## config.mk

```make
export PLATFORM = asap7
export DESIGN_NAME = serial_subtractor
export DESIGN_NICKNAME = d
export VERILOG_FILES = /design/src/rtl/serial_subtractor.sv
export SDC_FILE = /design/constraint.sdc
export NUM_CORES = 1
export LEC_CHECK = 0
export BUFFER_PORTS_ARGS = -buffer_cell BUFx3_ASAP7_75t_R
export CAP_MARGIN = 20
export CORE_MARGIN = 1.2
export CORE_UTILIZATION = 45
export CORNER = WC
export CTS_BUF_LIST = BUFx8_ASAP7_75t_R
export DETAILED_ROUTE_END_ITERATION = 8
export HOLD_SLACK_MARGIN = 5.0
export PLACE_DENSITY_LB_ADDON = 0.3
export SLEW_MARGIN = 25
export SYNTH_ARGS = -nofsm -noshare
export SYNTH_HDL_FRONTEND = slang
export SYNTH_SLANG_ARGS = --single-unit
```

## constraint.sdc

```tcl
# times in ps, capacitances in fF
create_clock -name clock -period 470 [get_ports clock]
set_input_delay 94 -clock clock [delete_from_list [all_inputs] [get_ports clock]]
set_output_delay 94 -clock clock [all_outputs]
set_load 0.5 [all_outputs]
```

## src/rtl/serial_subtractor.sv

```systemverilog
// Bit-serial subtractor: computes A - B - borrow_in one bit per clock, LSB first,
// and presents the registered result with a one-cycle done pulse.
module serial_subtractor #(
    parameter int unsigned WIDTH = 4
) (
    input  logic             clock,
    input  logic             reset,
    input  logic             start,
    input  logic [WIDTH-1:0] minuend,
    input  logic [WIDTH-1:0] subtrahend,
    input  logic             borrow_in,
    output logic [WIDTH-1:0] difference,
    output logic             borrow_out,
    output logic             busy,
    output logic             done
);

    localparam int unsigned IDX_W = $clog2(WIDTH);

    typedef enum logic [1:0] {
        S_IDLE,
        S_SHIFT,
        S_DONE
    } state_t;

    state_t           r_state;
    state_t           w_next;
    logic [IDX_W-1:0] r_idx;
    logic [WIDTH-1:0] r_a;
    logic [WIDTH-1:0] r_b;
    logic             r_br;
    logic [WIDTH-1:0] r_dacc;
    logic             w_a_bit;
    logic             w_b_bit;
    logic             w_d;
    logic             w_br_next;
    logic             w_last;
    logic [WIDTH-1:0] w_result;

    always_comb begin
        w_a_bit   = r_a[r_idx];
        w_b_bit   = r_b[r_idx];
        w_d       = w_a_bit ^ w_b_bit ^ r_br;
        w_br_next = (~w_a_bit & w_b_bit) | (~w_a_bit & r_br) | (w_b_bit & r_br);
        w_last    = (r_idx == IDX_W'(WIDTH - 1));
        // Merge the bit being computed this cycle so the result can load on the same edge.
        w_result        = r_dacc;
        w_result[r_idx] = w_d;
    end

    always_ff @(posedge clock) begin
        if (reset) begin
            r_state <= S_IDLE;
        end else begin
            r_state <= w_next;
        end
    end

    always_comb begin
        w_next = r_state;
        busy   = 1'b0;
        done   = 1'b0;
        unique case (r_state)
            S_IDLE: begin
                if (start) begin
                    w_next = S_SHIFT;
                end
            end
            S_SHIFT: begin
                busy = 1'b1;
                if (w_last) begin
                    w_next = S_DONE;
                end
            end
            S_DONE: begin
                done   = 1'b1;
                w_next = S_IDLE;
            end
            default: w_next = S_IDLE;
        endcase
    end

    always_ff @(posedge clock) begin
        if (reset) begin
            r_idx      <= '0;
            r_a        <= '0;
            r_b        <= '0;
            r_br       <= 1'b0;
            r_dacc     <= '0;
            difference <= '0;
            borrow_out <= 1'b0;
        end else begin
            case (r_state)
                S_IDLE: begin
                    if (start) begin
                        r_a    <= minuend;
                        r_b    <= subtrahend;
                        r_br   <= borrow_in;
                        r_idx  <= '0;
                        r_dacc <= '0;
                    end
                end
                S_SHIFT: begin
                    r_dacc[r_idx] <= w_d;
                    r_br          <= w_br_next;
                    r_idx         <= r_idx + IDX_W'(1);
                    if (w_last) begin
                        difference <= w_result;
                        borrow_out <= w_br_next;
                    end
                end
                default: ;
            endcase
        end
    end

endmodule
```

==> After elaboration in Yosys (flattened, before gate mapping) <==
Index checks and enable logic that the tools add are counted.
{ "word_totals": {"ff_bits": 22, "elab_cells": 49} }
{ "classes": {"add_sub_neg": 1, "order_cmp": 2, "n_eq_ne": 5, "n_mux": 18, "bitwise_logic": 8, "n_reduce_logical": 7} }
{ "op_table": {"columns": ["cell", "n"], "rows": [
  ["2-bit case mux with 2 select lines", 2],
  ["4-bit case mux with 2 select lines", 1],
  ["2-bit AND reduction", 4],
  ["1-bit 2-to-1 mux", 6],
  ["2-bit 2-to-1 mux", 3],
  ["1-bit binary-select mux with 2-bit select", 2],
  ["4-bit bitwise mux", 1],
  ["2-bit equality test (second input constant)", 2],
  ["4-bit 2-to-1 mux", 1],
  ["2-bit != test (second input constant)", 2],
  ["1-bit bitwise AND", 3],
  ["2-bit by 3-bit less-than comparator with 1-bit output (second input constant)", 1],
  ["2-bit by 1-bit adder with 2-bit output (second input constant)", 1],
  ["1-bit demux with 2-bit select", 1],
  ["2-bit by 1-bit equality test with 1-bit output (second input constant)", 1],
  ["2-bit by 1-bit >= comparator with 1-bit output (second input constant)", 1],
  ["2-bit zero test", 1],
  ["1-bit OR", 2],
  ["1-bit case mux with 2 select lines", 1],
  ["2-bit nonzero test", 1],
  ["1-bit bitwise XOR", 2],
  ["1-bit logical AND", 1],
  ["1-bit NOT", 1]
]} }

==> Longest topological paths before layout <==
Gate-level depths: netlist of the first run.
{ "depth": {"ltp_word": 7, "ltp_mapped": 10} }

==> Least setup slack after synthesis of the first run <==
No wires, ideal clock.
{ "synth_timing": {"kind": "reg2reg", "from": "register r_idx[0]", "to": "register r_dacc[0]", "arrival_ps": 485.9, "path_slack_ps": -43.4, "stages_incl_launch_ff": 10, "synth_period_minus_slack_ps": 513.4, "cell_sequence": "DFFHQNx1 -> BUFx2 -> AND2x2 -> AO21x1 -> OR2x2 -> OA21x2 -> FAx1 -> OA21x2 -> AO32x1 -> BUFx2"} }
{ "synth_between": {"elab_chain_len": 6, "word_cells_on_any_way": 13, "cone_classes": "order compare (2); mux (8); bitwise (2); reduce/logical (1)"} }
{ "synth_rtl": {"columns": ["element", "line", "source"], "rows": [
  ["from (decl)", "28", "logic [IDX_W-1:0] r_idx;"],
  ["from (signal assigned)", "106", "r_idx <= r_idx + IDX_W'(1);"],
  ["2-bit by 3-bit less-than comparator with 1-bit output (implied by the code) (tied with other cells)", "104", "r_dacc[r_idx] <= w_d;"],
  ["1-bit logical AND (implied by the code) (tied with other cells)", "104", null],
  ["1-bit 2-to-1 mux (implied by the code) / 1-bit bitwise XOR (equally long branches)", "104, 43", null],
  ["1-bit demux with 2-bit select / 1-bit bitwise XOR (equally long branches)", "104, 43", null],
  ["4-bit bitwise mux (*)", "104", null],
  ["4-bit case mux with 2 select lines (*)", "93", "case (r_state)"],
  ["to (signal, indexed assignment)", "104", null],
  ["to (decl)", "32", "logic [WIDTH-1:0] r_dacc;"]
]} }
Every way passes the cells marked *; elsewhere a longest branch is shown, timed or not. The select of a mux whose other input is x is not followed.
A chain may end at the register's enable or synchronous reset.

==> Worst setup path in the final report of the first run <==
Ends and elaborated chain as after synthesis.

==> results of run 1 <==
==> critical path, stage by stage (launching register included) <==
cell	delay, ps
DFFHQNx1	91
BUFx3	40
NAND2x1	12
OA211x2	52
AO21x1	41
FAx1	79
BUFx2	47
OA21x2	36
AO32x1	44
==> through the flow <==
stage                     cell area [µm²]  worst slack, ps
after floorplan                      16.2            -33.9
after global placement               17.2             23.5
after detailed placement             17.2             11.3
after CTS                            17.8             9.24
after global routing                 18.1             1.26
final                                18.1             20.4
==> path summary, 6_finish.rpt <==
kind	endpoint	cells after the start	start	slack [ps]
max	r_dacc[0]$_SDFFE_PP0P_	8	r_idx[0]$_SDFFE_PP0P_	20
min	r_state[0]$_SDFFE_PP0P_	2	reset	44
max reg2reg	r_dacc[0]$_SDFFE_PP0P_	8	r_idx[0]$_SDFFE_PP0P_	20
min reg2reg	difference[1]$_SDFFE_PP0P_	1	r_dacc[1]$_SDFFE_PP0P_	80
==> repair_timing <==
action | 4_1_cts | 5_1_grt
gates resized for setup | 0 | 1
setup endpoints to repair | 0 | 2
setup buffers | 0 | 1
endpoints found under the hold margin | 0 | 0
==> state kept, by name, indices dropped and copies added (netlist names) <==
signal,count
borrow_out,1
r_idx,2
r_state,2
r_dacc,3
r_b,4
r_a,4
difference,4
r_br,1
==> layout by cell type, fill, tap and decap left out, types with 2 or more instances in the layout <==
cell type / synthesis / routed
DFFHQNx1: 21 / 21
BUFx3: 0 / 21
INVx1: 15 / 16
NAND2x1: 15 / 15
OA211x2: 13 / 13
AO21x1: 8 / 8
BUFx2: 10 / 7
OA21x2: 6 / 6
AND2x2: 4 / 4
OR3x1: 4 / 4
OAI21x1: 3 / 3
BUFx8: 0 / 3
OR2x2: 2 / 2
AOI21x1: 2 / 2
AND3x1: 2 / 2
AO32x1: 2 / 2
==> routing by layer <==
| layer | GRT usage, % | vias to the layer above |
|---|---|---|
| M1 | - | 428 |
| M5 | 2.12 | 0 |
| M6 | 0 | 0 |
| M7 | 0 | - |
| M3 | 8.45 | 56 |
| M4 | 2.21 | 15 |
| M2 | 10.3 | 522 |
==> kinds of logic after synthesis <==
family,Yosys count,synth area share [%]
buffers and inverters,37,18.9
AOI/OAI and AO/OA,35,23.4
and+or+nand+nor,32,18.6
DFF,21,37.8
adders and majority gates,1,1.26
==> power groups by stage <==
stage / Combinational, mW / Clock (mW) / Sequential [mW]
6_report: 0.0203 / 0.0296 / 0.0469
5_1_grt: 0.0215 / 0.0312 / 0.0472
4_1_cts: 0.0196 / 0.0299 / 0.0469
3_5_place_dp: 0.0195 / 0 / 0.0482
3_3_place_gp: 0.0192 / 0 / 0.0483
2_1_floorplan: 0.0199 / 0 / 0.0481
==> final cells by class <==
class                      count  area, µm²
clock buffer                   3      0.525
clock inverter                 1     0.0437
fill                         207       15.6
inverter                      17      0.787
multi-input combinational     68       7.00
sequential                    21       6.12
tap                           42       1.22
timing repair buffer          28       2.35
==> impl_results.md, run 1 <==
- Switch Pwr: roughly 0.023 mW
- Gr usage total: roughly 4.7%
- Cell accounting for the most synthesized area: DFFHQNx1
- Routed vias/inst: about 5.7
- Io pins: 19
- Unrepaired setup endpoints after global routing: false
- Startpoint Class: flip-flop
- VDD IR max: 0.00188 V
- Layout cell share with drive strength beyond 1: approximately 44%
- Most common cell in the netlist: DFFHQNx1
- Synth top area share: between 30 and 40%
- WP data arrival: 508 ps
- Top sig layer: M5
- Crit path max fanout: 4
- CP Capture Type: flip-flop
- Routed wl M3: around 110 µm
- Deepest clock path buffer count: 2
- Warnings, synthesis: 1
- Detail Route Antenna Nets: 0
- Status: complete, no violations
- Setup TNS: 0 ps
- Largest net degree at the start of global routing: 19
- Ys async rst share: 0%
- Hold-fix buffers, CTS: 0
- # setup viols final: 0
- Maxcap violations: 0
- Fin. max-slew vios: 0
- Comb pwr share: 20.9%
- Clock share of power: 30.6%
- Cts bufs inserted: 3
- Row Count: 21
- Area grow syn2layout: 11.5%
- DR vias: 1021
- CTS tree: built
- Syn Inst Count: ~130
- Via count of the first global-routing pass: slightly below 1k
- Maximum clock frequency: about 2.2 GHz
- Final hold violation count: 0
- M2 Wirelength: ~95 µm
- Synth unique cells: 26
- Lkg Pwr: 230 nW
- DR pass1 iterations: 3
- First-pass GRT wire length: slightly above 400 µm
- Total Wirelength: around 240 µm
- Final hold slack: between 40 and 50 ps
- Actual slew at the worst max-slew pin: roughly 120 ps
- Fin util: ~54%
- Crit path kind: flip-flop to flip-flop
- Clock Latency Late Sink: roughly 63 ps
- Die H: around 8.4 µm
- M4 wire length: roughly 23 µm
- Seq/Total Area, Yosys: between 30 and 40%
- Layout Skew: ~2.3 ps
- Post-Syn Area per Cell: roughly 0.13 µm²
- Reg clk slew, reported paths: roughly 22 ps
- Synth Cell Area: between 15 and 20 µm²
- Largest cells by area after synthesis: DFFHQNx1 38%, OA211x2 9.4%, NAND2x1 8.1%
- Post-DP HPWL: about 190 µm
- Yosys reg bits: 21
- DIE AREA: 70.5 µm²
- Sequential power share: 48.5%
- Core Footprint: 33.7 µm²
- Die Wd: between 8 and 9 µm
- DRC: 0
- Fin crit period: roughly 450 ps
- Clk sink count: 21
- Avg WL per Cell: roughly 1.3 µm
- Top cells by count, synth: 21 x DFFHQNx1, 15 x INVx1, 15 x NAND2x1
- Total power: 0.0969 mW
- Relative slew slack: around 64%
- Synthesized Nets: 139
- Count of buffers from port buffering: 18
- Switching Fraction: a little under a quarter
- Int Pwr: roughly 0.074 mW
- Starting Density: 48.1%
- Placed cells: 173
- H-tree depth: 1
- Fin cells: 180
- Worst Path Required: ~530 ps
- Clk root buf: BUFx8
- GPL Wtd Cong: approximately 0.48
- Congestion Overflow GR: 0
- Iteration-0 DRC Markers: 21
- Final Cycle Share: between 90 and 100%
- Worst Hold Class: primary input to flip-flop
- Synth Flop Type: DFFHQNx1
- ANT cells: 0
- Final nets: 152
- Power density over the cells: approximately 5400 nW/µm²
No activity file was read; power rests on OpenSTA's default activity.
==> run 2, diff against run 1 <==
--- a/config.mk
+++ b/config.mk
@@ -14,6 +14,7 @@
 export DETAILED_ROUTE_END_ITERATION = 8
 export HOLD_SLACK_MARGIN = 5.0
 export PLACE_DENSITY_LB_ADDON = 0.3
+export RECOVER_POWER = 25
 export SLEW_MARGIN = 25
 export SYNTH_ARGS = -nofsm -noshare
 export SYNTH_HDL_FRONTEND = slang
==> run 2 against run 1 <==
  * Hold slack gained 0.10 ps
  * Sequential power is essentially flat
  * Cell area shrank 0.48%
  * Largest power group unchanged
  * Combinational power is essentially flat
  * Critical endpoint unchanged
  * Die area is the same
  * Routed wire length grew 0.41%
  * First-iteration DRC count shrank 9.5%
==> impl_results.md, run 2 (synthesis results as in run 1) <==
- Status: complete, no violations
- Avg WL per Cell: ~1.3 µm
- R2R depth: 8
- DIE AREA: around 70 µm²
- Area grow syn2layout: 11.0%
- Clk root buf: BUFx8
- Final Cycle Share: between 90% and 100%
- Gr usage total: 4.66%
- Die H: about 8.4 µm
- Startpoint Class: flip-flop
- Reg clk slew, reported paths: about 22 ps
- Crit path max fanout: 4
- CTS tree: built
- Worst Path Required: about 530 ps
- Hold depth: 2
- DRC: 0
- Cts bufs inserted: 3
- Post-DP HPWL: 186 µm
- Maximum clock frequency: around 2.2 GHz
- Total Wirelength: about 240 µm
- Via count of the first global-routing pass: 977
- Fin util: between 50% and 60%
- Crit path kind: flip-flop to flip-flop
- Detail Route Antenna Nets: 0
- H-tree depth: 1
- Fin. max-slew vios: 0
- Relative slew slack: 63.6%
- Grt M2 use: 10.3%
- Count of buffers from port buffering: 18
- Largest net degree at the start of global routing: 19
- R2r endpoint: r_dacc[0]$_SDFFE_PP0P_
- VDD IR max: roughly 0.0019 V
- Worst reg2reg setup slack: about 19 ps
- First-pass GRT wire length: between 400 and 500 µm
- Routed vias/inst: about 5.7
- CP Capture Type: flip-flop
- Starting Density: about 48%
- Int Pwr: around 0.074 mW
- Maxcap violations: 0
- Congestion Overflow GR: 0
- Comb pwr share: between 20% and 30%
- ANT cells: 0
- Sequential power share: 48.5%
- Die Wd: between 8 and 9 µm
- # setup viols final: 0
- DR pass1 iterations: 3
- Final nets: around 150
- Setup TNS: 0 ps
- Crit-path max cell delay: slightly above 90 ps
- Row Count: 21
- Commonest non-fill, non-tap cell in the layout: DFFHQNx1
- Layout cell share with drive strength beyond 1: approximately 43%
- Worst Hold Class: primary input to flip-flop
- Switch Pwr: 0.0231 mW
- CP Cell Sequence: BUFx3 > NAND2x1 > OA211x2 > AO21x1 > FAx1 > BUFx2 > OA21x2 > AO32x1
- DR vias: 1029
- Power density over the cells: between 5000 and 6000 nW/µm²
- Bufs and invs on worst path: 2
- Lkg Pwr: around 220 nW
- GPL Wtd Cong: between 0.4 and 0.5
- Deepest clock path buffer count: 2
- # fillers: between 200 and 250
- Hold-fix buffers, CTS: 0
- Most frequent cells in the layout: 21 x DFFHQNx1, 17 x INVx1, 16 x BUFx3, 15 x NAND2x1, 13 x OA211x2
- Switching Fraction: 23.9%
- Io pins: 19
- Iteration-0 DRC Markers: 19
- Min-Delay Endpoint: r_state[0]$_SDFFE_PP0P_
- Clock Latency Late Sink: around 63 ps
- Clk sink count: 21
- Layout Skew: approximately 2.3 ps
- Hold Startpoint: reset
- Actual slew at the worst max-slew pin: 116 ps
- Reg2reg start: r_idx[0]$_SDFFE_PP0P_
- Busiest grt layer: M2
- Clock share of power: a little under a third
- Fin crit period: approximately 450 ps
- Family with the most delay on the worst path: compound AO/OA/AOI/OAI gates
- Slowest cell on crit path: DFFHQNx1
- Unrepaired setup endpoints after global routing: false
- Final hold violation count: 0
- Global routing usage on M4: approximately 2.2%
- Critical path depth: 8
- M3 track demand over resource: between 8 and 9%
- Core Footprint: around 34 µm²
- Top Registers: difference: 4 flops, r_a: 4 flops, r_b: 4 flops
- WP data arrival: ~510 ps
-- run 2: cell types whose count changed in the layout (fill, tap and decap cells not counted) --
cell	before	now
BUFx3	21	16
INVx1	16	17
BUFx2	7	12
INVx2	1	0
-- run 2: worst max-delay path by stage --
stage | start | end | slack (ps)
finish | r_idx[0]$_SDFFE_PP0P_ | r_dacc[0]$_SDFFE_PP0P_ | 19
global route | r_idx[0]$_SDFFE_PP0P_ | r_dacc[0]$_SDFFE_PP0P_ | 1
CTS | r_idx[0]$_SDFFE_PP0P_ | r_dacc[0]$_SDFFE_PP0P_ | 9
detailed placement | r_idx[0]$_SDFFE_PP0P_ | r_dacc[0]$_SDFFE_PP0P_ | 11
global placement | r_idx[0]$_SDFFE_PP0P_ | r_dacc[0]$_SDFFE_PP0P_ | 23
floorplan | r_idx[0]$_SDFFE_PP0P_ | r_dacc[0]$_SDFFE_PP0P_ | -34
-- run 2: worst reg2reg max path, stage delays in order, from the launching register on --
cell and delay, ps:
DFFHQNx1 91, BUFx3 41, NAND2x1 12, OA211x2 52, AO21x1 41, FAx1 80
BUFx2 48, OA21x2 36, AO32x1 44
-- run 2: power by group through the flow --
stage / Combinational, mW / Clock, mW / Sequential (mW)
2_1_floorplan: 0.0199 / 0 / 0.0481
3_3_place_gp: 0.0192 / 0 / 0.0483
3_5_place_dp: 0.0195 / 0 / 0.0482
4_1_cts: 0.0196 / 0.0299 / 0.0469
5_1_grt: 0.0215 / 0.0312 / 0.0472
6_report: 0.0203 / 0.0296 / 0.0469
-- run 2: stage by stage --
step / area, µm² / hold WS, ps / worst slack, ps / power (mW) / instances
6_report: 18.0 / 44.0 / 19.3 / 0.0968 / 180
3_3_place_gp: 17.2 / 78.9 / 23.5 / 0.0675 / 173
3_5_place_dp: 17.2 / 79.3 / 11.3 / 0.0678 / 173
4_1_cts: 17.8 / 44.7 / 9.24 / 0.0964 / 177
5_1_grt: 18.0 / 43.2 / 1.26 / 0.0999 / 180
2_1_floorplan: 16.2 / 75.5 / -33.9 / 0.0680 / 126
-- run 2: final cells by class --
cell class                      instances  area (µm²)  area share [%]
Clock inverter                          1      0.0437           0.244
Sequential cell                        21        6.12            34.1
Timing Repair Buffer                   28        2.27            12.7
Tap cell                               42        1.22            6.82
Clock buffer                            3       0.525            2.92
Multi-Input combinational cell         68        7.00            39.0
Inverter                               17       0.773            4.30
-- run 2: timing repair --
action	4_1_cts	5_1_grt
setup buffers	0	1
setup endpoints to repair	0	2
resized for setup	0	1
hold endpoints to repair	0	0
-- run 2: layer usage --
layer  routed length (µm)  share of wire, %
M7                      0                 0
M4                     22               9.1
M2                     96                40
M5                     12               5.0
M6                      0                 0
M3                    110                45
==> run 3, diff against run 2 <==
--- a/config.mk
+++ b/config.mk
@@ -5,7 +5,7 @@
 export SDC_FILE = /design/constraint.sdc
 export NUM_CORES = 1
 export LEC_CHECK = 0
-export BUFFER_PORTS_ARGS = -buffer_cell BUFx3_ASAP7_75t_R
+export BUFFER_PORTS_ARGS = -buffer_cell BUFx2_ASAP7_75t_R
 export CAP_MARGIN = 20
 export CORE_MARGIN = 1.2
 export CORE_UTILIZATION = 45
==> run 3 against run 2 <==
  * Via count decreased by 3.2%
  * Sequential power about the same
  * Combinational power decreased by 2%
==> impl_results.md, run 3 (synthesis results as in run 1) <==
- # setup viols final: 0
- Hold depth: 2
- Final nets: between 150 and 200
- Starting Density: roughly 48%
- Switch Pwr: 0.0233 mW
- M4 wire length: approximately 19 µm
- Detail Route Antenna Nets: 0
- Reg2reg start: r_idx[0]$_SDFFE_PP0P_
- Sequential power share: between 40 and 50%
- Iteration-0 DRC Markers: 8
- Crit path kind: flip-flop to flip-flop
- Fin util: a little over half
- Routed vias/inst: ~5.5
- Total Wirelength: 237 µm
- Comb pwr share: about 20%
- Final hold violation count: 0
- Worst slack, placed: 11.4 ps
- Fin cells: 180
- Via count of the first global-routing pass: ~1.0k
- Fin crit period: around 440 ps
- Most frequent cells in the layout: 25 x BUFx2, 21 x DFFHQNx1, 17 x INVx1, 15 x NAND2x1, 13 x OA211x2
- Final hold slack: 47.3 ps
- Die H: approximately 8.4 µm
- Largest net degree at the start of global routing: 19
- DRC: 0
- CTS tree: built
- Unrepaired setup endpoints after global routing: false
- Int Pwr: between 0.07 and 0.08 mW
- Worst Hold Class: primary input to flip-flop
- Status: complete, no violations
- Io pins: 19
- VDD IR max: between 0.0015 and 0.002 V
- CP Cell Sequence: BUFx3 > NAND2x1 > OA211x2 > AO21x1 > FAx1 > BUFx2 > OA21x2 > AO32x1
- Placed cells: 173
- ANT cells: 0
- Reg clk slew, reported paths: between 20 and 25 ps
- Maximum clock frequency: around 2.2 GHz
- Post-DP HPWL: 187 µm
- Layout cell share with drive strength beyond 1: 43.5%
- Congestion Overflow GR: 0
- DR vias: between 900 and 1k
- Worst reg2reg setup slack: roughly 25 ps
- Core Footprint: about 34 µm²
- DIE AREA: between 70 and 80 µm²
- Cts bufs inserted: 3
- Startpoint Class: flip-flop
- Top sig layer: M5
- Gr usage total: 4.62%
- Row Count: 21
- Worst Path Required: around 530 ps
- Area grow syn2layout: 10.0%
- Slowest cell on crit path: DFFHQNx1
- CP Capture Type: flip-flop
- Crit-path max cell delay: about 91 ps
- Hold Startpoint: reset
- Count of buffers from port buffering: 18
- Maxcap violations: 0
- Clk sink count: 21
- Clock Latency Late Sink: roughly 64 ps
- Commonest non-fill, non-tap cell in the layout: BUFx2
- M2 Wirelength: about 100 µm
- Avg WL per Cell: 1.32 µm
- WP data arrival: between 500 and 600 ps
- R2R depth: 8
- Lkg Pwr: roughly 220 nW
- Relative slew slack: a little over three fifths
- Power density over the cells: between 5000 and 6000 nW/µm²
- Final Worst Setup Slack: approximately 25 ps
- Clk root buf: BUFx8
- Min-Delay Endpoint: r_state[0]$_SDFFE_PP0P_
- Switching Fraction: 24.2%
- First-pass GRT wire length: between 400 and 500 µm
- Deepest clock path buffer count: 2
- Die Wd: approximately 8.4 µm
- DR pass1 iterations: 2
- H-tree depth: 1
- Layout Skew: ~2.8 ps
- Setup TNS: 0 ps
- Crit path max fanout: 4
- GPL Wtd Cong: 0.477
- Final Cycle Share: 94.7%
- Fin. max-slew vios: 0
- Routed wl M3: 107 µm
- Actual slew at the worst max-slew pin: between 100 and 150 ps
- Clock share of power: between 30% and 40%
- R2r endpoint: r_dacc[0]$_SDFFE_PP0P_
- Top Registers: difference: 4 flops, r_a: 4 flops, r_b: 4 flops
-- run 3: cell count changes in the layout (fill, tap and decap cells not counted) --
cell | previous run | this run
BUFx4f | 0 | 1
BUFx3 | 16 | 2
BUFx2 | 12 | 25
-- run 3: area by class of cell --
type	instances	area [µm²]
clock buffers	3	0.525
repair buffers	28	2.11
inverters	17	0.773
well taps	42	1.22
multi-input cells	68	7.00
flip-flops and latches	21	6.12
fillers	183	15.9
clock inverters	1	0.0437
-- run 3: how the worst max path moves through the flow --
stage	startpoint	end	slack, ps
floorplan	r_idx[0]$_SDFFE_PP0P_	r_dacc[0]$_SDFFE_PP0P_	-34
global placement	r_idx[0]$_SDFFE_PP0P_	r_dacc[2]$_SDFFE_PP0P_	23
detailed placement	r_idx[0]$_SDFFE_PP0P_	r_dacc[0]$_SDFFE_PP0P_	11
CTS	r_idx[0]$_SDFFE_PP0P_	r_dacc[0]$_SDFFE_PP0P_	10
global route	r_idx[0]$_SDFFE_PP0P_	r_dacc[0]$_SDFFE_PP0P_	4
finish	r_idx[0]$_SDFFE_PP0P_	r_dacc[0]$_SDFFE_PP0P_	25
-- run 3: metal layers --
metal,global-route usage [%],up-vias
M7,0,-
M6,0,0
M5,2.36,0
M4,2.33,15
M3,8.40,36
M2,9.80,517
M1,-,428
-- run 3: timing repair --
action / 4_1_cts / 5_1_grt
hold buffers: 0 / 0
endpoints found under the setup margin: 0 / 1
setup buffers: 0 / 1
resized for setup: 0 / 1
-- run 3: metrics by stage --
step | instance area, µm² | total power, mW
finish | 17.8 | 0.0967
global route | 17.8 | 0.0996
CTS | 17.5 | 0.0963
detailed placement | 17.0 | 0.0673
global placement | 17.0 | 0.0669
floorplan | 16.2 | 0.0680
-- run 3: critical path, delay by kind of cell (launching register included) --
kind | cells | cell delay (ps)
buffers and inverters | 2 | 87
adder cells (fa/ha/maj) | 1 | 77
AO/OA/AOI/OAI | 4 | 174
flip-flops | 1 | 91
AND/OR/NAND/NOR | 1 | 12
-- run 3: power groups by stage --
stage / clock network, mW / logic [mW] / registers (mW)
after floorplan: 0 / 0.0199 / 0.0481
after global placement: 0 / 0.0187 / 0.0483
after detailed placement: 0 / 0.0191 / 0.0482
after CTS: 0.0302 / 0.0191 / 0.0469
after global routing: 0.0314 / 0.0210 / 0.0471
final: 0.0300 / 0.0198 / 0.0469
